Note: the PDK is modified. The flow below ran on ASAP7 with modified .lib files, in which the cells' delays, pin capacitances and power were randomly rescaled. The results are therefore not those of the original ASAP7. The other PDK files (.lef, .gds, wire RC) are unchanged.

===== src/rtl/booth_mult_seq.sv =====
// Sequential radix-2 Booth multiplier: WIDTH iterations, start/ready handshake, signed overflow flag.
// Optional macro MULT_HI_WORD_EN adds the result_hi port (upper WIDTH bits of the product).
module booth_mult_seq #(
    parameter int unsigned WIDTH = 32,
    parameter int unsigned CNT_W = 6
) (
    input  logic             clock,
    input  logic             reset_n,
    input  logic             start,
    input  logic [WIDTH-1:0] multiplicand,
    input  logic [WIDTH-1:0] multiplier,
    output logic [WIDTH-1:0] result,
`ifdef MULT_HI_WORD_EN
    output logic [WIDTH-1:0] result_hi,
`endif
    output logic             result_rdy,
    output logic             exception,
    output logic             busy
);

    localparam int unsigned NSLICE = WIDTH / 8;
    localparam logic [CNT_W-1:0] LAST_CNT = CNT_W'(WIDTH - 1);

    typedef enum logic [1:0] {
        S_IDLE,
        S_RUN,
        S_DONE
    } state_t;

    state_t           r_state;
    state_t           w_state_nxt;
    logic [WIDTH:0]   r_m;
    logic [WIDTH:0]   r_a;
    logic [WIDTH-1:0] r_q;
    logic             r_qm1;
    logic [CNT_W-1:0] r_cnt;
    logic [WIDTH-1:0] r_result;
    logic             r_rdy;
    logic             r_exc;
`ifdef MULT_HI_WORD_EN
    logic [WIDTH-1:0] r_hi;
`endif

    logic             w_sub;
    logic             w_add_en;
    logic             w_last;
    logic             w_exc;
    logic [WIDTH:0]   w_addend;
    logic [WIDTH:0]   w_sum;
    logic [NSLICE:0]  w_carry;
    logic [WIDTH:0]   w_a_upd;
    logic [WIDTH:0]   w_a_sh;
    logic [WIDTH-1:0] w_q_sh;

    // Booth pair {Q[0],q_m1}: 10 subtracts (~M + 1), 01 adds, 00/11 hold.
    assign w_sub    = r_q[0] & ~r_qm1;
    assign w_add_en = r_q[0] ^ r_qm1;
    assign w_addend = w_sub ? ~r_m : r_m;
    assign w_carry[0] = w_sub;

    for (genvar g = 0; g < NSLICE; g++) begin : g_slice
        assign {w_carry[g+1], w_sum[g*8 +: 8]} =
            {1'b0, r_a[g*8 +: 8]} + {1'b0, w_addend[g*8 +: 8]} + {8'b0, w_carry[g]};
    end

    assign w_sum[WIDTH] = r_a[WIDTH] ^ w_addend[WIDTH] ^ w_carry[NSLICE];

    assign w_a_upd = w_add_en ? w_sum : r_a;
    assign w_a_sh  = {w_a_upd[WIDTH], w_a_upd[WIDTH:1]};
    assign w_q_sh  = {w_a_upd[0], r_q[WIDTH-1:1]};
    assign w_last  = (r_cnt == LAST_CNT);
    // Product fits only if every bit of A is a copy of the result's sign bit.
    assign w_exc   = (w_a_sh != {(WIDTH+1){w_q_sh[WIDTH-1]}});

    always_ff @(posedge clock or negedge reset_n) begin
        if (!reset_n) begin
            r_state <= S_IDLE;
        end else begin
            r_state <= w_state_nxt;
        end
    end

    always_comb begin
        w_state_nxt = r_state;
        if (start) begin
            w_state_nxt = S_RUN;
        end else begin
            case (r_state)
                S_RUN:   if (w_last) w_state_nxt = S_DONE;
                default: w_state_nxt = r_state;
            endcase
        end
    end

    always_ff @(posedge clock or negedge reset_n) begin
        if (!reset_n) begin
            r_m      <= '0;
            r_a      <= '0;
            r_q      <= '0;
            r_qm1    <= 1'b0;
            r_cnt    <= '0;
            r_result <= '0;
            r_rdy    <= 1'b0;
            r_exc    <= 1'b0;
`ifdef MULT_HI_WORD_EN
            r_hi     <= '0;
`endif
        end else if (start) begin
            r_a   <= '0;
            r_q   <= multiplier;
            r_qm1 <= 1'b0;
            r_m   <= {multiplicand[WIDTH-1], multiplicand};
            r_cnt <= '0;
            r_rdy <= 1'b0;
            r_exc <= 1'b0;
        end else begin
            r_rdy <= 1'b0;
            if (r_state == S_RUN) begin
                r_a   <= w_a_sh;
                r_q   <= w_q_sh;
                r_qm1 <= r_q[0];
                r_cnt <= r_cnt + CNT_W'(1);
                if (w_last) begin
                    r_result <= w_q_sh;
                    r_exc    <= w_exc;
                    r_rdy    <= 1'b1;
`ifdef MULT_HI_WORD_EN
                    r_hi     <= w_a_sh[WIDTH-1:0];
`endif
                end
            end
        end
    end

    assign result     = r_result;
    assign result_rdy = r_rdy;
    assign exception  = r_exc;
    assign busy       = (r_state == S_RUN);
`ifdef MULT_HI_WORD_EN
    assign result_hi  = r_hi;
`endif

endmodule


===== config.mk =====
export PLATFORM = asap7
export DESIGN_NAME = booth_mult_seq
export DESIGN_NICKNAME = d
export VERILOG_FILES = /design/src/rtl/booth_mult_seq.sv
export SDC_FILE = /design/constraint.sdc
export NUM_CORES = 1
export LEC_CHECK = 0
export ABC_CLOCK_PERIOD_IN_PS = 1260
export BC_NLDM_LIB_FILES = /design/modified/asap7sc7p5t_AO_RVT_FF_nldm_211120.lib /design/modified/asap7sc7p5t_INVBUF_RVT_FF_nldm_220122.lib /design/modified/asap7sc7p5t_OA_RVT_FF_nldm_211120.lib /design/modified/asap7sc7p5t_SIMPLE_RVT_FF_nldm_211120.lib /design/modified/asap7sc7p5t_SEQ_RVT_FF_nldm_220123.lib
export BUFFER_PORTS_ARGS = -buffer_cell BUFx2_ASAP7_75t_R
export CORE_MARGIN = 2
export CORE_UTILIZATION = 62
export CORNER = BC
export CTS_BUF_LIST = BUFx4_ASAP7_75t_R BUFx8_ASAP7_75t_R
export DETAILED_ROUTE_END_ITERATION = 7
export GPL_ROUTABILITY_DRIVEN = 0
export HOLD_SLACK_MARGIN = 10.0
export PLACE_DENSITY_LB_ADDON = 0.1
export SLEW_MARGIN = 30
export SYNTH_ARGS = -nofsm -noshare
export SYNTH_HDL_FRONTEND = slang
export SYNTH_SLANG_ARGS = --single-unit

===== constraint.sdc =====
# times in ps, capacitances in fF
create_clock -name clock -period 1260 [get_ports clock]
set_input_delay 378 -clock clock [delete_from_list [all_inputs] [get_ports clock]]
set_output_delay 378 -clock clock [all_outputs]
set_load 2 [all_outputs]

===== asap7_excerpts/config.mk =====
# From asap7/config.mk (excerpt)
# A value set with ?= is a default, which the design's own settings replace.
export DONT_USE_CELLS          = *x1p*_ASAP7* *xp*_ASAP7*
export DONT_USE_CELLS          += SDF* ICG*
export MIN_ROUTING_LAYER       ?= M2
export MIN_CLK_ROUTING_LAYER   ?= M4
export MAX_ROUTING_LAYER       ?= M7

===== asap7_excerpts/tech.lef =====
# From asap7/lef/asap7_tech_1x_201209.lef (excerpt)
LAYER M2
  TYPE ROUTING ;
  DIRECTION HORIZONTAL ;
  WIDTH 0.018 ;
  PITCH 0.045 0.036 ;
END M2
LAYER M3
  TYPE ROUTING ;
  DIRECTION VERTICAL ;
  PITCH 0.036 ;
  WIDTH 0.018 ;
END M3
LAYER M4
  TYPE ROUTING ;
  DIRECTION HORIZONTAL ;
  PITCH 0.048 ;
  WIDTH 0.024 ;
END M4
LAYER M5
  TYPE ROUTING ;
  DIRECTION VERTICAL ;
  PITCH 0.048 ;
  WIDTH 0.024 ;
END M5
LAYER M6
  TYPE ROUTING ;
  DIRECTION HORIZONTAL ;
  PITCH 0.064 ;
  WIDTH 0.032 ;
END M6
LAYER M7
  TYPE ROUTING ;
  DIRECTION VERTICAL ;
  PITCH 0.064 ;
  WIDTH 0.032 ;
  TYPE ROUTING ;
  DIRECTION VERTICAL ;
END M7
# From asap7/lef/asap7sc7p5t_28_R_1x_220121a.lef (excerpt)
SITE asap7sc7p5t
  CLASS CORE ;
  SIZE 0.054 BY 0.270 ;
END asap7sc7p5t

===== asap7_excerpts/setRC.tcl =====
# From asap7/setRC.tcl (excerpt)
# kohm/um and fF/um, for estimates until the routed wires are extracted.
set_layer_rc -layer M2 -resistance 4.62311E-02 -capacitance 1.84542E-01
set_layer_rc -layer M3 -resistance 3.63251E-02 -capacitance 1.53955E-01
set_layer_rc -layer M4 -resistance 2.03083E-02 -capacitance 1.89434E-01
set_layer_rc -layer M5 -resistance 1.93005E-02 -capacitance 1.71593E-01
set_layer_rc -layer M6 -resistance 1.18619E-02 -capacitance 1.76146E-01
set_layer_rc -layer M7 -resistance 1.25311E-02 -capacitance 1.47030E-01
set_wire_rc -signal -resistance 3.23151E-02 -capacitance 1.73323E-01
set_wire_rc -clock -resistance 5.13971E-02 -capacitance 1.44549E-01

===== asap7_excerpts/modified/cells.lib =====
/* modified .lib: these are not the original PDK's values */
/* An excerpt, not the whole library; the values are the modified ones that the flow read. Cells:
   for some kinds of gate, the type with the most instances after synthesis of run 1. Some cells of
   the worst setup path after synthesis of run 1 are included. Delay tables are given for some arcs
   of that path, cut to the rows and columns near its slews and loads. Of an arc's conditions, only
   those that set its delay on the path are kept. Further tables are examples, with their first few
   index points only. All files have the units and conditions of the first. Everything else is left
   out. */
/* /design/modified/asap7sc7p5t_AO_RVT_FF_nldm_211120.lib (modified) */
library (asap7sc7p5t_AO_RVT_FF_nldm_211120) {
  delay_model : table_lookup;
  capacitive_load_unit (1,ff);
  leakage_power_unit : "1pW";
  time_unit : "1ps";
  voltage_unit : "1V";
  nom_voltage : 0.77;
  lu_table_template (delay_template_7x7_x1) {
    variable_1 : input_net_transition;
    variable_2 : total_output_net_capacitance;
  }
  power_lut_template (power_template_7x7_x1) {
    variable_1 : input_transition_time;
    variable_2 : total_output_net_capacitance;
  }
  cell (AO21x1_ASAP7_75t_R) {
    area : 0.08748;
    leakage_power () {
      value : 74.6337;
    }
    pin (Y) {
      direction : output;
      function : "(A1 * A2) + (B)";
      timing () {
        related_pin : "A2";
        timing_sense : positive_unate;
        timing_type : combinational;
        cell_fall (delay_template_7x7_x1) {
          index_1 ("5, 10, 20");
          index_2 ("0.72, 1.44");
          values ( \
            "14.4669, 16.7895", \
            "15.9374, 18.2511", \
            "18.7153, 21.0613" \
          );
        }
      }
      internal_power () {
        related_pin : "B";
        when : "(!A1 * !A2)";
        rise_power (power_template_7x7_x1) {
          index_1 ("5, 10, 20");
          index_2 ("0.72, 1.44");
          values ( \
            "0.151967, 0.159116", \
            "0.14467, 0.150553", \
            "0.140398, 0.14573" \
          );
        }
      }
    }
    pin (A1) {
      direction : input;
      capacitance : 0.570407;
    }
    pin (A2) {
      direction : input;
      capacitance : 0.583439;
    }
    pin (B) {
      direction : input;
      capacitance : 0.583706;
    }
  }
}
/* /design/modified/asap7sc7p5t_INVBUF_RVT_FF_nldm_220122.lib (modified) */
library (asap7sc7p5t_INVBUF_RVT_FF_nldm_211120) {
  lu_table_template (delay_template_7x7_x1) {
    variable_1 : input_net_transition;
    variable_2 : total_output_net_capacitance;
  }
  cell (BUFx2_ASAP7_75t_R) {
    area : 0.0729;
    leakage_power () {
      value : 70.4527;
    }
    pin (Y) {
      direction : output;
      function : "A";
      timing () {
        related_pin : "A";
        timing_sense : positive_unate;
        timing_type : combinational;
        cell_rise (delay_template_7x7_x1) {
          index_1 ("10, 20, 40");
          index_2 ("2.88, 5.76, 11.52");
          values ( \
            "13.5123, 16.8363, 23.1207", \
            "15.7142, 19.0297, 25.3132", \
            "18.779, 22.1055, 28.449" \
          );
        }
      }
    }
    pin (A) {
      direction : input;
      capacitance : 0.473174;
    }
  }
  cell (INVx1_ASAP7_75t_R) {
    area : 0.04374;
    leakage_power () {
      value : 29.0284;
    }
    pin (Y) {
      direction : output;
      function : "!A";
    }
    pin (A) {
      direction : input;
      capacitance : 0.471764;
    }
  }
  cell (INVx2_ASAP7_75t_R) {
    area : 0.05832;
    pin (Y) {
      direction : output;
      function : "!A";
      timing () {
        related_pin : "A";
        timing_sense : negative_unate;
        timing_type : combinational;
        cell_rise (delay_template_7x7_x1) {
          index_1 ("10, 20, 40");
          index_2 ("1.44, 2.88, 5.76");
          values ( \
            "6.52855, 8.87044, 12.8236", \
            "8.58931, 11.7134, 16.4725", \
            "11.4171, 15.5491, 22.0065" \
          );
        }
      }
    }
    pin (A) {
      direction : input;
      capacitance : 0.91111;
    }
  }
}
/* /design/modified/asap7sc7p5t_OA_RVT_FF_nldm_211120.lib (modified) */
library (asap7sc7p5t_OA_RVT_FF_nldm_211120) {
  lu_table_template (delay_template_7x7_x1) {
    variable_1 : input_net_transition;
    variable_2 : total_output_net_capacitance;
  }
  cell (OA21x2_ASAP7_75t_R) {
    area : 0.10206;
    leakage_power () {
      value : 69.8519;
    }
    pin (Y) {
      direction : output;
      function : "(A1 * B) + (A2 * B)";
    }
    pin (A1) {
      direction : input;
      capacitance : 0.60599;
    }
    pin (A2) {
      direction : input;
      capacitance : 0.63552;
    }
    pin (B) {
      direction : input;
      capacitance : 0.623595;
    }
  }
  cell (OA22x2_ASAP7_75t_R) {
    area : 0.1458;
    pin (Y) {
      direction : output;
      function : "(A1 * B1) + (A1 * B2) + (A2 * B1) + (A2 * B2)";
      timing () {
        related_pin : "B1";
        timing_sense : positive_unate;
        timing_type : combinational;
        when : "(A1 * !A2 * !B2)";
        cell_rise (delay_template_7x7_x1) {
          index_1 ("20, 40");
          index_2 ("1.44, 2.88, 5.76");
          values ( \
            "25.5816, 28.8582, 34.483", \
            "29.4823, 32.8464, 38.6177" \
          );
        }
      }
    }
    pin (A1) {
      direction : input;
      capacitance : 0.598598;
    }
    pin (A2) {
      direction : input;
      capacitance : 0.636599;
    }
    pin (B1) {
      direction : input;
      capacitance : 0.551939;
    }
    pin (B2) {
      direction : input;
      capacitance : 0.605842;
    }
  }
}
/* /design/modified/asap7sc7p5t_SIMPLE_RVT_FF_nldm_211120.lib (modified) */
library (asap7sc7p5t_SIMPLE_RVT_FF_nldm_250407) {
  lu_table_template (delay_template_7x7) {
    variable_1 : input_net_transition;
    variable_2 : total_output_net_capacitance;
  }
  power_lut_template (power_template_7x7) {
    variable_1 : input_transition_time;
    variable_2 : total_output_net_capacitance;
  }
  cell (AND2x2_ASAP7_75t_R) {
    area : 0.08748;
    cell_leakage_power : 87.7339;
    leakage_power () {
      value : 87.7339;
    }
    pin (Y) {
      direction : output;
      function : "(A * B)";
      timing () {
        related_pin : "B";
        timing_sense : positive_unate;
        timing_type : combinational;
        cell_rise (delay_template_7x7) {
          index_1 ("10, 20, 40");
          index_2 ("2.88, 5.76");
          values ( \
            "15.1765, 18.7283", \
            "17.362, 20.9307", \
            "20.2948, 23.9049" \
          );
        }
      }
    }
    pin (A) {
      direction : input;
      capacitance : 0.41849;
    }
    pin (B) {
      direction : input;
      capacitance : 0.426988;
    }
  }
  cell (FAx1_ASAP7_75t_R) {
    area : 0.20412;
    cell_leakage_power : 113.435;
    leakage_power () {
      value : 113.435;
    }
    pin (CON) {
      direction : output;
      function : "(!A * !B) + (!A * !CI) + (!B * !CI)";
      timing () {
        related_pin : "B";
        timing_sense : negative_unate;
        timing_type : combinational;
        when : "(!A * CI)";
        cell_rise (delay_template_7x7) {
          index_1 ("5, 10, 20");
          index_2 ("0.72, 1.44, 2.88, 5.76");
          values ( \
            "15.2754, 19.1946, 26.8231, 41.8406", \
            "16.6411, 20.6114, 28.2981, 43.3844", \
            "19.6502, 23.6198, 31.3617, 46.5335" \
          );
        }
      }
    }
    pin (SN) {
      direction : output;
      function : "(A * B * !CI) + (A * !B * CI) + (!A * B * CI) + (!A * !B * !CI)";
    }
    pin (A) {
      direction : input;
      capacitance : 1.53246;
    }
    pin (B) {
      direction : input;
      capacitance : 1.68148;
    }
    pin (CI) {
      direction : input;
      capacitance : 1.23847;
    }
  }
  cell (NAND2x1_ASAP7_75t_R) {
    area : 0.08748;
    cell_leakage_power : 69.3717;
    leakage_power () {
      value : 69.3717;
    }
    pin (Y) {
      direction : output;
      function : "(!A) + (!B)";
      timing () {
        related_pin : "A";
        timing_sense : negative_unate;
        timing_type : combinational;
        cell_rise (delay_template_7x7) {
          index_1 ("5, 10, 20");
          index_2 ("0.72, 1.44");
          values ( \
            "6.9019, 8.68391", \
            "8.36064, 10.1533", \
            "10.9419, 13.0749" \
          );
        }
      }
      internal_power () {
        related_pin : "B";
        rise_power (power_template_7x7) {
          index_1 ("5, 10, 20");
          index_2 ("0.72, 1.44, 2.88");
          values ( \
            "0.217553, 0.237856, 0.256433", \
            "0.198421, 0.216036, 0.236525", \
            "0.191658, 0.202196, 0.216333" \
          );
        }
      }
    }
    pin (A) {
      direction : input;
      capacitance : 0.873974;
    }
    pin (B) {
      direction : input;
      capacitance : 0.875246;
    }
  }
  cell (NOR2x1_ASAP7_75t_R) {
    area : 0.08748;
    cell_leakage_power : 29.3587;
    leakage_power () {
      value : 29.3587;
    }
    pin (Y) {
      direction : output;
      function : "(!A * !B)";
      timing () {
        related_pin : "B";
        timing_sense : negative_unate;
        timing_type : combinational;
        cell_rise (delay_template_7x7) {
          index_1 ("10, 20, 40, 80");
          index_2 ("0.72, 1.44");
          values ( \
            "9.92351, 12.7306", \
            "12.3103, 16.0684", \
            "15.508, 20.3928", \
            "19.6991, 26.0946" \
          );
        }
      }
    }
    pin (A) {
      direction : input;
      capacitance : 1.04586;
    }
    pin (B) {
      direction : input;
      capacitance : 1.06002;
    }
  }
  cell (OR3x1_ASAP7_75t_R) {
    area : 0.08748;
    cell_leakage_power : 49.5086;
    leakage_power () {
      value : 49.5086;
    }
    pin (Y) {
      direction : output;
      function : "(A) + (B) + (C)";
    }
    pin (A) {
      direction : input;
      capacitance : 0.516419;
    }
    pin (B) {
      direction : input;
      capacitance : 0.484418;
    }
    pin (C) {
      direction : input;
      capacitance : 0.510552;
    }
  }
  cell (OR4x1_ASAP7_75t_R) {
    area : 0.10206;
    pin (Y) {
      direction : output;
      function : "(A) + (B) + (C) + (D)";
      timing () {
        related_pin : "A";
        timing_sense : positive_unate;
        timing_type : combinational;
        cell_fall (delay_template_7x7) {
          index_1 ("10, 20, 40");
          index_2 ("0.72, 1.44");
          values ( \
            "20.9292, 23.5777", \
            "23.4175, 26.0531", \
            "27.9047, 30.6332" \
          );
        }
      }
    }
    pin (A) {
      direction : input;
      capacitance : 0.518975;
    }
    pin (B) {
      direction : input;
      capacitance : 0.48478;
    }
    pin (C) {
      direction : input;
      capacitance : 0.483744;
    }
    pin (D) {
      direction : input;
      capacitance : 0.49805;
    }
  }
  cell (TIEHIx1_ASAP7_75t_R) {
    area : 0.04374;
    cell_leakage_power : 0.691877;
    leakage_power () {
      value : 0.691877;
    }
    pin (H) {
      direction : output;
      function : "1";
    }
  }
  cell (XNOR2x2_ASAP7_75t_R) {
    area : 0.16038;
    cell_leakage_power : 117.317;
    leakage_power () {
      value : 117.317;
    }
    pin (Y) {
      direction : output;
      function : "(A * B) + (!A * !B)";
      timing () {
        related_pin : "B";
        timing_sense : negative_unate;
        timing_type : combinational;
        when : "!A";
        cell_fall (delay_template_7x7) {
          index_1 ("10, 20");
          index_2 ("1.44, 2.88, 5.76");
          values ( \
            "24.7297, 27.2157, 31.2961", \
            "26.5636, 29.0508, 33.1404" \
          );
        }
      }
    }
    pin (A) {
      direction : input;
      capacitance : 0.779213;
    }
    pin (B) {
      direction : input;
      capacitance : 0.730325;
    }
  }
}
/* /design/modified/asap7sc7p5t_SEQ_RVT_FF_nldm_220123.lib (modified) */
library (asap7sc7p5t_SEQ_RVT_FF_nldm_220123) {
  lu_table_template (delay_template_7x7) {
    variable_1 : input_net_transition;
    variable_2 : total_output_net_capacitance;
  }
  power_lut_template (passive_power_template_7x1) {
    variable_1 : input_transition_time;
  }
  cell (DFFASRHQNx1_ASAP7_75t_R) {
    area : 0.37908;
    leakage_power () {
      value : 108.682;
    }
    pin (QN) {
      direction : output;
      function : "IQN";
      timing () {
        related_pin : "CLK";
        timing_sense : non_unate;
        timing_type : rising_edge;
        cell_fall (delay_template_7x7) {
          index_1 ("5, 10");
          index_2 ("1.44, 2.88, 5.76");
          values ( \
            "33.5658, 38.808, 46.8036", \
            "34.8417, 40.0844, 48.0777" \
          );
        }
      }
    }
    pin (CLK) {
      direction : input;
      capacitance : 0.467931;
      internal_power () {
        when : "(!D * !RESETN * !SETN * !QN)";
        rise_power (passive_power_template_7x1) {
          index_1 ("5, 10");
          values ( \
            "0.42816, 0.421965" \
          );
        }
      }
    }
    pin (D) {
      direction : input;
      capacitance : 0.579789;
    }
    pin (RESETN) {
      direction : input;
      capacitance : 0.746705;
    }
    pin (SETN) {
      direction : input;
      capacitance : 1.08295;
    }
    ff (IQN,IQNN) {
      clear : "!SETN";
      clocked_on : "CLK";
      next_state : "!D";
      preset : "!RESETN";
    }
  }
}

(results with the modified .lib)
### The excerpt's cells in the synthesized netlist of run 1

Cells by type
* DFFASRHQNx1: number 139, total area 52.692 µm²
* INVx1: number 109, total area 4.768 µm²
* AO21x1: number 105, total area 9.185 µm²
* NAND2x1: number 92, total area 8.048 µm²
* BUFx2: number 77, total area 5.613 µm²
* OA21x2: number 57, total area 5.817 µm²
* XNOR2x2: number 45, total area 7.217 µm²
* AND2x2: number 44, total area 3.849 µm²
* OR3x1: number 37, total area 3.237 µm²
* NOR2x1: number 33, total area 2.887 µm²
* OR4x1: number 15, total area 1.531 µm²
* FAx1: number 12, total area 2.449 µm²
* OA22x2: number 4, total area 0.583 µm²
* INVx2: number 1, total area 0.058 µm²
* TIEHIx1: number 1, total area 0.044 µm²
* types not in the excerpt (33): number 268, total area 34.963 µm²
* all cells: number 1039, total area 142.942 µm²

### Worst setup path after synthesis of run 1, arc by arc

Ideal clock, no wire load.

* kind: flip-flop to flip-flop
* clock arrival at the launching flip-flop: 0.0 ps

Arc by arc
* DFFASRHQNx1: arc CLK->QN, edge in and out rise->fall, slew at the input 0.0 ps, fanout 6, load 3.53 fF, arc delay 39.3 ps
* INVx2: arc A->Y, edge in and out fall->rise, slew at the input 24.9 ps, fanout 7, load 3.74 fF, arc delay 14.2 ps
* AND2x2: arc B->Y, edge in and out rise->rise, slew at the input 17.6 ps, fanout 9, load 5.70 fF, arc delay 20.3 ps
* BUFx2: arc A->Y, edge in and out rise->rise, slew at the input 17.1 ps, fanout 10, load 7.56 fF, arc delay 20.3 ps
* BUFx2: arc A->Y, edge in and out rise->rise, slew at the input 20.5 ps, fanout 10, load 6.06 fF, arc delay 19.4 ps
* BUFx2: arc A->Y, edge in and out rise->rise, slew at the input 17.1 ps, fanout 10, load 7.16 fF, arc delay 19.9 ps
* XNOR2x2: arc B->Y, edge in and out rise->fall, slew at the input 19.6 ps, fanout 1, load 1.68 fF, arc delay 26.9 ps
* FAx1: arc B->CON, edge in and out fall->rise, slew at the input 8.9 ps, fanout 4, load 1.92 fF, arc delay 22.8 ps
* OA22x2: arc B1->Y, edge in and out rise->rise, slew at the input 38.2 ps, fanout 1, load 0.58 fF, arc delay 27.1 ps
* AO21x1: arc B->Y, edge in and out rise->rise, slew at the input 8.7 ps, fanout 1, load 0.62 fF, arc delay 11.9 ps
* OA21x2: arc B->Y, edge in and out rise->rise, slew at the input 7.9 ps, fanout 2, load 0.93 fF, arc delay 20.5 ps
* AO221x1: arc B1->Y, edge in and out rise->rise, slew at the input 10.0 ps, fanout 4, load 2.46 fF, arc delay 25.7 ps
* [... 23 more ...]
* OAI21x1: arc B->Y, edge in and out rise->fall, slew at the input 17.1 ps, fanout 3, load 2.85 fF, arc delay 18.5 ps
* NOR2x1: arc B->Y, edge in and out fall->rise, slew at the input 24.4 ps, fanout 1, load 0.59 fF, arc delay 12.3 ps
* OA22x2: arc A1->Y, edge in and out rise->rise, slew at the input 16.0 ps, fanout 1, load 1.68 fF, arc delay 26.3 ps
* FAx1: arc B->CON, edge in and out rise->fall, slew at the input 12.2 ps, fanout 3, load 1.44 fF, arc delay 17.6 ps
* FAx1: arc CON->SN, edge in and out fall->rise, slew at the input 25.4 ps, fanout 1, load 0.47 fF, arc delay 12.9 ps
* INVx1: arc A->Y, edge in and out rise->fall, slew at the input 22.7 ps, fanout 3, load 1.61 fF, arc delay 11.5 ps
* OR4x1: arc A->Y, edge in and out fall->fall, slew at the input 13.9 ps, fanout 1, load 0.58 fF, arc delay 21.4 ps
* AO21x1: arc A2->Y, edge in and out fall->fall, slew at the input 8.7 ps, fanout 1, load 0.45 fF, arc delay 14.7 ps
* OR2x2: arc B->Y, edge in and out fall->fall, slew at the input 6.4 ps, fanout 1, load 0.44 fF, arc delay 13.8 ps
* OR5x1: arc E->Y, edge in and out fall->fall, slew at the input 5.1 ps, fanout 1, load 1.09 fF, arc delay 30.5 ps
* AOI22x1: arc A1->Y, edge in and out fall->rise, slew at the input 12.3 ps, fanout 1, load 0.89 fF, arc delay 12.4 ps
* AOI221x1: arc B1->Y, edge in and out rise->fall, slew at the input 15.3 ps, fanout 1, load 0.58 fF, arc delay 13.3 ps

* arrival time: 974.1 ps
* data required time: 1252.9 ps
* path slack: 278.8 ps

(results with the modified .lib)
==> results of run 1 <==
## logic make-up (layout without fill, tap and decap cells)
| family | Yosys count | after routing | share of synthesized area [%] |
|---|---|---|---|
| compound gates | 330 | 330 | 27.2 |
| buf+inv | 193 | 254 | 7.90 |
| simple gates | 296 | 296 | 18.8 |
| flops | 139 | 139 | 36.9 |
| xor+xnor | 61 | 61 | 6.86 |
| fa+ha+maj | 19 | 19 | 2.36 |
| other cells | 1 | 139 | 0.0306 |
## sequential cells by signal (all words and copies together), names as in the netlist
| register | cells |
|---|---|
| r_q | 32 |
| exception | 1 |
| result_rdy | 1 |
| r_a | 32 |
| r_qm1 | 1 |
| r_state | 2 |
| r_cnt | 6 |
| r_m | 32 |
| result | 32 |
## metrics by stage
stage               hold slack [ps]  instance area [um^2]  std cells  utilization [%]  total power (uW)
global placement               36.7                   154       1316             68.6               491
detailed placement             37.2                   154       1316             68.6               494
CTS                            37.8                   161       1348             71.7               630
global route                   39.1                   161       1348             71.7               651
finish                         37.9                   161       1348             71.7               633
floorplan                      34.6                   149       1177                -               468
## placed cells by master (no fill, tap or decap), types with 8 or more instances in the layout
master       Yosys  final
DFFASRHQNx1    139    139
TIEHIx1          1    139
INVx1          109    108
AO21x1         105    105
BUFx2           77    101
NAND2x1         92     92
OA21x2          57     57
OA211x2         49     49
XNOR2x2         45     45
AND2x2          44     44
OR3x1           37     37
OAI22x1         36     36
NOR2x1          33     33
AND3x1          28     28
OR2x2           19     19
BUFx8            0     16
AND4x1          15     15
OR4x1           15     15
XOR2x2          14     14
AOI21x1         12     12
FAx1            12     12
AOI22x1          9      9
BUFx3            1      9
AO221x1          8      8
AOI221x1         8      8
## per-layer routing
metal	vias up	share of wire, %	GRT usage [%]
M7	-	0	0
M6	0	0	0
M5	2	3.5	2.33
M4	88	11	2.48
M3	764	50	20.0
M2	5883	36	23.1
M1	3826	-	-
## worst max-delay path: cells and delay by family (launching register included)
family	cells	cell delay (ps)
xor gates and xnor gates	1	34
buffers and inverters	4	58
and+or+nand+nor	9	186
adders and majority gates	9	244
DFF	1	31
AOI/OAI and AO/OA	20	458
## area by class of cell
| cell class | instances | share of cell area [%] |
|---|---|---|
| inverters | 111 | 3.07 |
| multi-input cells | 706 | 49.0 |
| clock buffers | 17 | 1.80 |
| flip-flops and latches | 139 | 32.7 |
| clock inverters | 15 | 2.42 |
| repair buffers | 111 | 5.16 |
| tie cells | 139 | 3.78 |
| well taps | 110 | 1.99 |
## final timing paths
| check | from | endpoint | slack (ps) | cells after the start |
|---|---|---|---|---|
| worst max-delay path | r_q[0] | exception | 228 | 43 |
| worst min-delay path | r_a[1] | r_a[1] | 38 | 1 |
| worst max register to register | r_q[0] | exception | 228 | 43 |
| worst min register to register | r_a[1] | r_a[1] | 38 | 1 |
| max in group asynchronous | reset_n | result[2] | 788 | 2 |
| min in group asynchronous | reset_n | r_m[14] | 349 | 1 |
## where the power goes
group,switching (uW),leakage (uW),internal (uW),total (uW)
clock network,74.7,0.00353,63.6,138
registers,32.7,0.00901,199,232
logic,126,0.0495,137,263
total,233,0.0620,399,633
==> results.tsv, run 1 <==
stage	metric	value	unit
floorplanning	initial cell density of the core	63.7	%
timing	final worst setup slack	228	ps
detailed_routing	M4 WL	325	um
run_status	status	complete, no violations	
final_layout	share of post-route cells with drive strength above 1	32.6	%
detailed_routing	DR vias	10563	
final_layout	Final Net Count	1304	
logic_synthesis	Synth Instances	1039	
floorplanning	die area	368	um^2
grt	remaining global-route overflow	0	
logic_synthesis	Synth cell types	48	
clock_tree	Clock Sinks	139	
timing	Final setup viols	0	
critical_path	slowest stage delay, CP	51	ps
critical_path	Crit-path slowest cell	FAx1	
timing	Worst slew margin	25.0	%
timing	final hold vios	0	
min_path	hold crit path type	flip-flop to flip-flop	
grt	largest net degree at the start of global routing	91	
detailed_routing	final WL	3.02	mm
job	MaxCap Viol Count	0	
logic_synthesis	most common cell in the netlist	DFFASRHQNx1	
floorplanning	Ports	102	
final_layout	fillers	1197	
grt	first-pass GRT wire length	4.79	mm
power_and_ir_drop	Pleak	0.0620	uW
timing	Peak Freq	0.969	GHz
placed_design	Setup WS pre-CTS	247	ps
critical_path	CP arrival	1068	ps
clock_tree	Longest Clk Path Bufs	2	
critical_path	CP Capture Type	flip-flop	
final_layout	area grow syn2layout	12.6	%
detailed_routing	WL M2	1.08	mm
final_layout	number of inserted diodes	0	
floorplanning	core area	225	um^2
final_layout	Storage cell area	52.7	um^2
critical_path	crit-path most repeated cell	FAx1	
detailed_routing	Iteration-0 DRC Markers	383	
floorplanning	Die Span Y	19.2	um
logic_synthesis	Top FF cell, synth	DFFASRHQNx1	
critical_path	critical path class	flip-flop to flip-flop	
clock_tree	H-tree depth	4	
logic_synthesis	Post-synth ARST share	100	%
logic_synthesis	cell taking the most area after synthesis	DFFASRHQNx1	
critical_path	CP Launch Type	flip-flop	
power_and_ir_drop	power per cell area	3930	nW/um^2
power_and_ir_drop	Max VDD drop	0.00155	V
logic_synthesis	Syn. warnings	1	
logic_synthesis	Commonest cells post-synth	139 x DFFASRHQNx1, 109 x INVx1, 105 x AO21x1	
detailed_routing	Initial DRT Pass Iterations	4	
critical_path	CP Data Required Time	1296	ps
clock_tree	Skew-Pair Late Insertion Delay	46	ps
placed_design	input/output buffers	101	
clock_tree	# resized after CTS	0	
clock_tree	Post-CTS Setup Bufs	0	
detailed_routing	antenna-violating nets left	0	
clock_tree	CTS Buf Count	17	
clock_tree	TritonCTS clock tree	built	
timing	Setup Skew	3.94	ps
critical_path	crit-path max FO	36	
logic_synthesis	register area share after synthesis	36.9	%
detailed_routing	M3 routed WL	1.50	mm
timing	RSZ-0062 raised after global routing	false	
clock_tree	Worst-path clk slew	11	ps
grt	gr usage total	9.81	%
grt	vias in the first global route	9498	
placed_design	DP HPWL	2.07	mm
timing	Period Utilization, post-route	81.9	%
logic_synthesis	cell area after synthesis	143	um^2
logic_synthesis	syn avg cell area	0.138	um^2
floorplanning	Die X	19.2	um
detailed_routing	Avg Vias per Cell	7.84	
clock_tree	CTS root buffer	BUFx4	
logic_synthesis	Yosys reg bits	139	
timing	Least-Margin Pin Slew	240	ps
final_layout	Multi-input gate area	78.9	um^2
logic_synthesis	Synth top area share	36.9	%
timing	Tmin final	1032	ps
detailed_routing	Remaining DRCs	0	
timing	Final Max Tran Viols	0	
timing	setup TNS	0	ps
detailed_routing	wire per inst	2.24	um
logic_synthesis	top post-synthesis cells by area	DFFASRHQNx1 37%, AO21x1 6.4%, NAND2x1 5.6%	
floorplanning	# rows	55	
clock_tree	CTS Hold Buffers Added	0	
(Power assumes the default switching activity.)
==> run 2: changes to the inputs <==
--- a/config.mk
+++ b/config.mk
@@ -5,11 +5,12 @@
 export SDC_FILE = /design/constraint.sdc
 export NUM_CORES = 1
 export LEC_CHECK = 0
-export ABC_CLOCK_PERIOD_IN_PS = 1260
+export ABC_AREA = 1
+export ABC_CLOCK_PERIOD_IN_PS = 905
 export BC_NLDM_LIB_FILES = /design/modified/asap7sc7p5t_AO_RVT_FF_nldm_211120.lib /design/modified/asap7sc7p5t_INVBUF_RVT_FF_nldm_220122.lib /design/modified/asap7sc7p5t_OA_RVT_FF_nldm_211120.lib /design/modified/asap7sc7p5t_SIMPLE_RVT_FF_nldm_211120.lib /design/modified/asap7sc7p5t_SEQ_RVT_FF_nldm_220123.lib
 export BUFFER_PORTS_ARGS = -buffer_cell BUFx2_ASAP7_75t_R
 export CORE_MARGIN = 2
-export CORE_UTILIZATION = 62
+export CORE_UTILIZATION = 56
 export CORNER = BC
 export CTS_BUF_LIST = BUFx4_ASAP7_75t_R BUFx8_ASAP7_75t_R
 export DETAILED_ROUTE_END_ITERATION = 7
==> constraint.sdc (replaced) <==
# times in ps, capacitances in fF
create_clock -name clock -period 905 [get_ports clock]
set_input_delay 271.5 -clock clock [delete_from_list [all_inputs] [get_ports clock]]
set_output_delay 271.5 -clock clock [all_outputs]
set_load 2 [all_outputs]
(results with the modified .lib)
==> results.tsv, run 2 <==
stage	metric	value	unit	change
power_and_ir_drop	Pleak	0.0696	uW	was 0.0620 uW
detailed_routing	DR vias	9282		was 10,563
detailed_routing	antenna-violating nets left	0		unchanged
power_and_ir_drop	Flop pwr share	34.3	%	was 36.6%
min_path	Hold Crit Depth	2		was 1
logic_synthesis	register area share after synthesis	38.3	%	was 36.9%
detailed_routing	wire per inst	2.00	um	was 2.24 um
grt	vias in the first global route	8608		was 9,498
timing	hold slack final	40.4	ps	was 37.9 ps
min_path	min-delay src	r_cnt[2]		was r_a[1]
floorplanning	# rows	57		was 55
placed_design	input/output buffers	101		unchanged
clock_tree	H-tree depth	4		unchanged
timing	setup TNS	0	ps	unchanged
grt	remaining global-route overflow	0		unchanged
grt	largest net degree at the start of global routing	85		was 91
timing	Period Utilization, post-route	93.4	%	was 81.9%
timing	RSZ-0062 raised after global routing	false		unchanged
final_layout	fillers	1360		was 1,197
power_and_ir_drop	power per cell area	4860	nW/um^2	was 3930 nW/um^2
final_layout	share of post-route cells with drive strength above 1	24.8	%	was 32.6%
final_layout	Core Util, Final	65.8	%	was 71.7%
timing	Worst slew margin	34.9	%	was 25.0%
placed_design	placed cell count	1348		was 1,316
timing	Least-Margin Pin Slew	208	ps	was 240 ps
timing	Final setup viols	0		unchanged
detailed_routing	Iteration-0 DRC Markers	312		was 383
critical_path	RR Startpoint	r_q[0]		unchanged
critical_path	crit-path max FO	18		was 36
final_layout	Final Net Count	1332		was 1,304
final_layout	area grow syn2layout	14.8	%	was 12.6%
floorplanning	initial cell density of the core	57.3	%	was 63.7%
job	MaxCap Viol Count	0		unchanged
critical_path	Crit-path slowest cell	DFFASRHQNx1		was FAx1
logic_synthesis	cell area after synthesis	138	um^2	was 143 um^2
final_layout	most frequent cells in the layout	171 x NAND2x1, 163 x INVx1, 139 x DFFASRHQNx1, 139 x TIEHIx1, 110 x AND2x2		was 139 x DFFASRHQNx1, 139 x TIEHIx1, 108 x INVx1
power_and_ir_drop	combinational power share	40.8	%	was 41.5%
final_layout	commonest non-fill, non-tap cell in the layout	NAND2x1		
logic_synthesis	Post-synth ARST share	100	%	unchanged
detailed_routing	M3 routed WL	1.30	mm	was 1.50 mm
logic_synthesis	cell taking the most area after synthesis	DFFASRHQNx1		unchanged
floorplanning	core area	240	um^2	was 225 um^2
clock_tree	Post-CTS Setup Bufs	0		unchanged
power_and_ir_drop	switching part of the total	39.1	%	was 36.9%
clock_tree	CTS root buffer	BUFx4		unchanged
placed_design	DP HPWL	1.93	mm	was 2.07 mm
critical_path	Worst R2R End	exception		unchanged
floorplanning	Die Span Y	19.7	um	was 19.2 um
clock_tree	Skew-Pair Late Insertion Delay	46	ps	about the same
logic_synthesis	Yosys reg bits	139		unchanged
timing	final hold vios	0		unchanged
min_path	hold crit path type	flip-flop to flip-flop		unchanged
critical_path	CP Data Required Time	945	ps	was 1296 ps
critical_path	CP arrival	885	ps	was 1068 ps
timing	Peak Freq	1.18	GHz	was 0.969 GHz
critical_path	crit-path most repeated cell	NAND2x1		was FAx1
clock_tree	CTS Hold Buffers Added	0		unchanged
critical_path	slowest stage delay, CP	44	ps	was 51 ps
logic_synthesis	most common cell in the netlist	NAND2x1		was DFFASRHQNx1
final_layout	number of inserted diodes	0		unchanged
clock_tree	Clock Sinks	139		unchanged
final_layout	Storage cell area	52.7	um^2	unchanged
logic_synthesis	Syn. warnings	1		unchanged
detailed_routing	M4 WL	283	um	was 325 um
logic_synthesis	Synth cell types	37		was 48
timing	Final Max Tran Viols	0		unchanged
critical_path	Reg2Reg Depth	56		was 43
detailed_routing	WL M2	1.07	mm	was 1.08 mm
clock_tree	TritonCTS clock tree	built		unchanged
clock_tree	Longest Clk Path Bufs	2		unchanged
timing	Tmin final	845	ps	was 1032 ps
detailed_routing	Remaining DRCs	0		unchanged
critical_path	CP Capture Type	flip-flop		unchanged
power_and_ir_drop	Clk network pwr share	24.9	%	was 21.8%
final_layout	Multi-input gate area	73.8	um^2	was 78.9 um^2
logic_synthesis	Synth Instances	1034		was 1,039
power_and_ir_drop	total power	768	uW	was 633 uW
clock_tree	Worst-path clk slew	11	ps	about the same
power_and_ir_drop	Net Switching	300	uW	was 233 uW
logic_synthesis	Commonest cells post-synth	171 x NAND2x1, 162 x INVx1, 139 x DFFASRHQNx1		was 139 x DFFASRHQNx1, 109 x INVx1, 105 x AO21x1
critical_path	CP Launch Type	flip-flop		unchanged
timing	Setup Skew	4.03	ps	was 3.94 ps
logic_synthesis	Top FF cell, synth	DFFASRHQNx1		unchanged
grt	gr usage total	8.67	%	was 9.81%
clock_tree	# resized after CTS	0		unchanged
detailed_routing	final WL	2.76	mm	was 3.02 mm
clock_tree	CTS Buf Count	17		unchanged
logic_synthesis	Synth top area share	38.3	%	was 36.9%
power_and_ir_drop	Internal	468	uW	was 399 uW
critical_path	critical path class	flip-flop to flip-flop		unchanged
floorplanning	Die X	19.7	um	was 19.2 um
critical_path	R2R Setup Slk	60	ps	was 228 ps
min_path	Worst Hold Endpoint	r_cnt[2]		was r_a[1]
floorplanning	die area	387	um^2	was 368 um^2
power_and_ir_drop	Max VDD drop	0.00171	V	was 0.00155 V
detailed_routing	Avg Vias per Cell	6.73		was 7.84
grt	first-pass GRT wire length	4.39	mm	was 4.79 mm
detailed_routing	Initial DRT Pass Iterations	4		unchanged
run_status	status	complete, no violations		unchanged
logic_synthesis	top post-synthesis cells by area	DFFASRHQNx1 38%, NAND2x1 11%, NAND3x1 7.5%		was DFFASRHQNx1 37%, AO21x1 6.4%, NAND2x1 5.6%
logic_synthesis	syn avg cell area	0.133	um^2	was 0.138 um^2
floorplanning	Ports	102		unchanged
final_layout	Final Instance Count excl. Fillers	1380		was 1,348
## run 2: changes by cell type after synthesis, moves of 41 or more
cell	before	now
BUFx2	77	36
INVx1	109	162
AND2x2	44	110
OA211x2	49	0
NAND3x1	1	64
OA21x2	57	5
NAND2x1	92	171
## run 2: final cells by class
class | instances | share of cell area, %
Clock buffer | 17 | 1.84
Clock inverter | 15 | 2.45
Inverter | 164 | 4.60
Multi-Input combinational cell | 684 | 46.7
Sequential cell | 139 | 33.4
Tap cell | 114 | 2.10
Tie cell | 139 | 3.85
Timing Repair Buffer | 108 | 5.09
## run 2: worst max-delay path, delay by kind of cell, from the launching register on
kind / cells / cell delay (ps)
AO/OA/AOI/OAI: 9 / 134
XOR/XNOR: 1 / 31
adder cells (fa/ha/maj): 7 / 157
buffers and inverters: 4 / 63
flip-flops: 1 / 44
AND/OR/NAND/NOR: 35 / 403
## run 2: stage by stage
| step | cell area [um^2] | setup WS, ps |
|---|---|---|
| floorplan | 144 | 90.9 |
| global placement | 151 | 77.0 |
| detailed placement | 151 | 61.2 |
| CTS | 158 | 58.9 |
| global route | 158 | 20.4 |
| finish | 158 | 59.9 |
## run 2: per-layer routing
metal | up-vias | track usage [%] | part of all wire [%]
M7 | - | 0 | 0
M6 | 0 | 0 | 0
M5 | 0 | 2.20 | 3.9
M4 | 90 | 2.68 | 10
M3 | 548 | 16.8 | 47
M2 | 5115 | 20.7 | 39
M1 | 3529 | - | -
## run 2: worst max-delay path by stage
stage            from   endpoint  slack, ps  cells past startpoint
3_3_place_gp   r_q[0]  exception         77                     56
5_1_grt        r_q[0]  exception         20                     56
4_1_cts        r_q[0]  exception         59                     56
2_1_floorplan  r_q[0]  exception         91                     58
3_5_place_dp   r_q[0]  exception         61                     56
6_report       r_q[0]  exception         60                     56
## run 2: power by group through the flow
stage               Combinational (uW)  Clock (uW)  Sequential, uW
floorplan                          279           0             266
global placement                   310           0             268
detailed placement                 312           0             268
CTS                                313         193             264
global route                       331         201             265
finish                             313         191             264
## run 2: kinds of logic after synthesis
kind of cell | synth area share (%)
flops | 38.3
fa+ha+maj | 1.88
compound gates | 14.0
xor+xnor | 4.81
simple gates | 33.0
buf+inv | 8.06
other cells | 0.0318
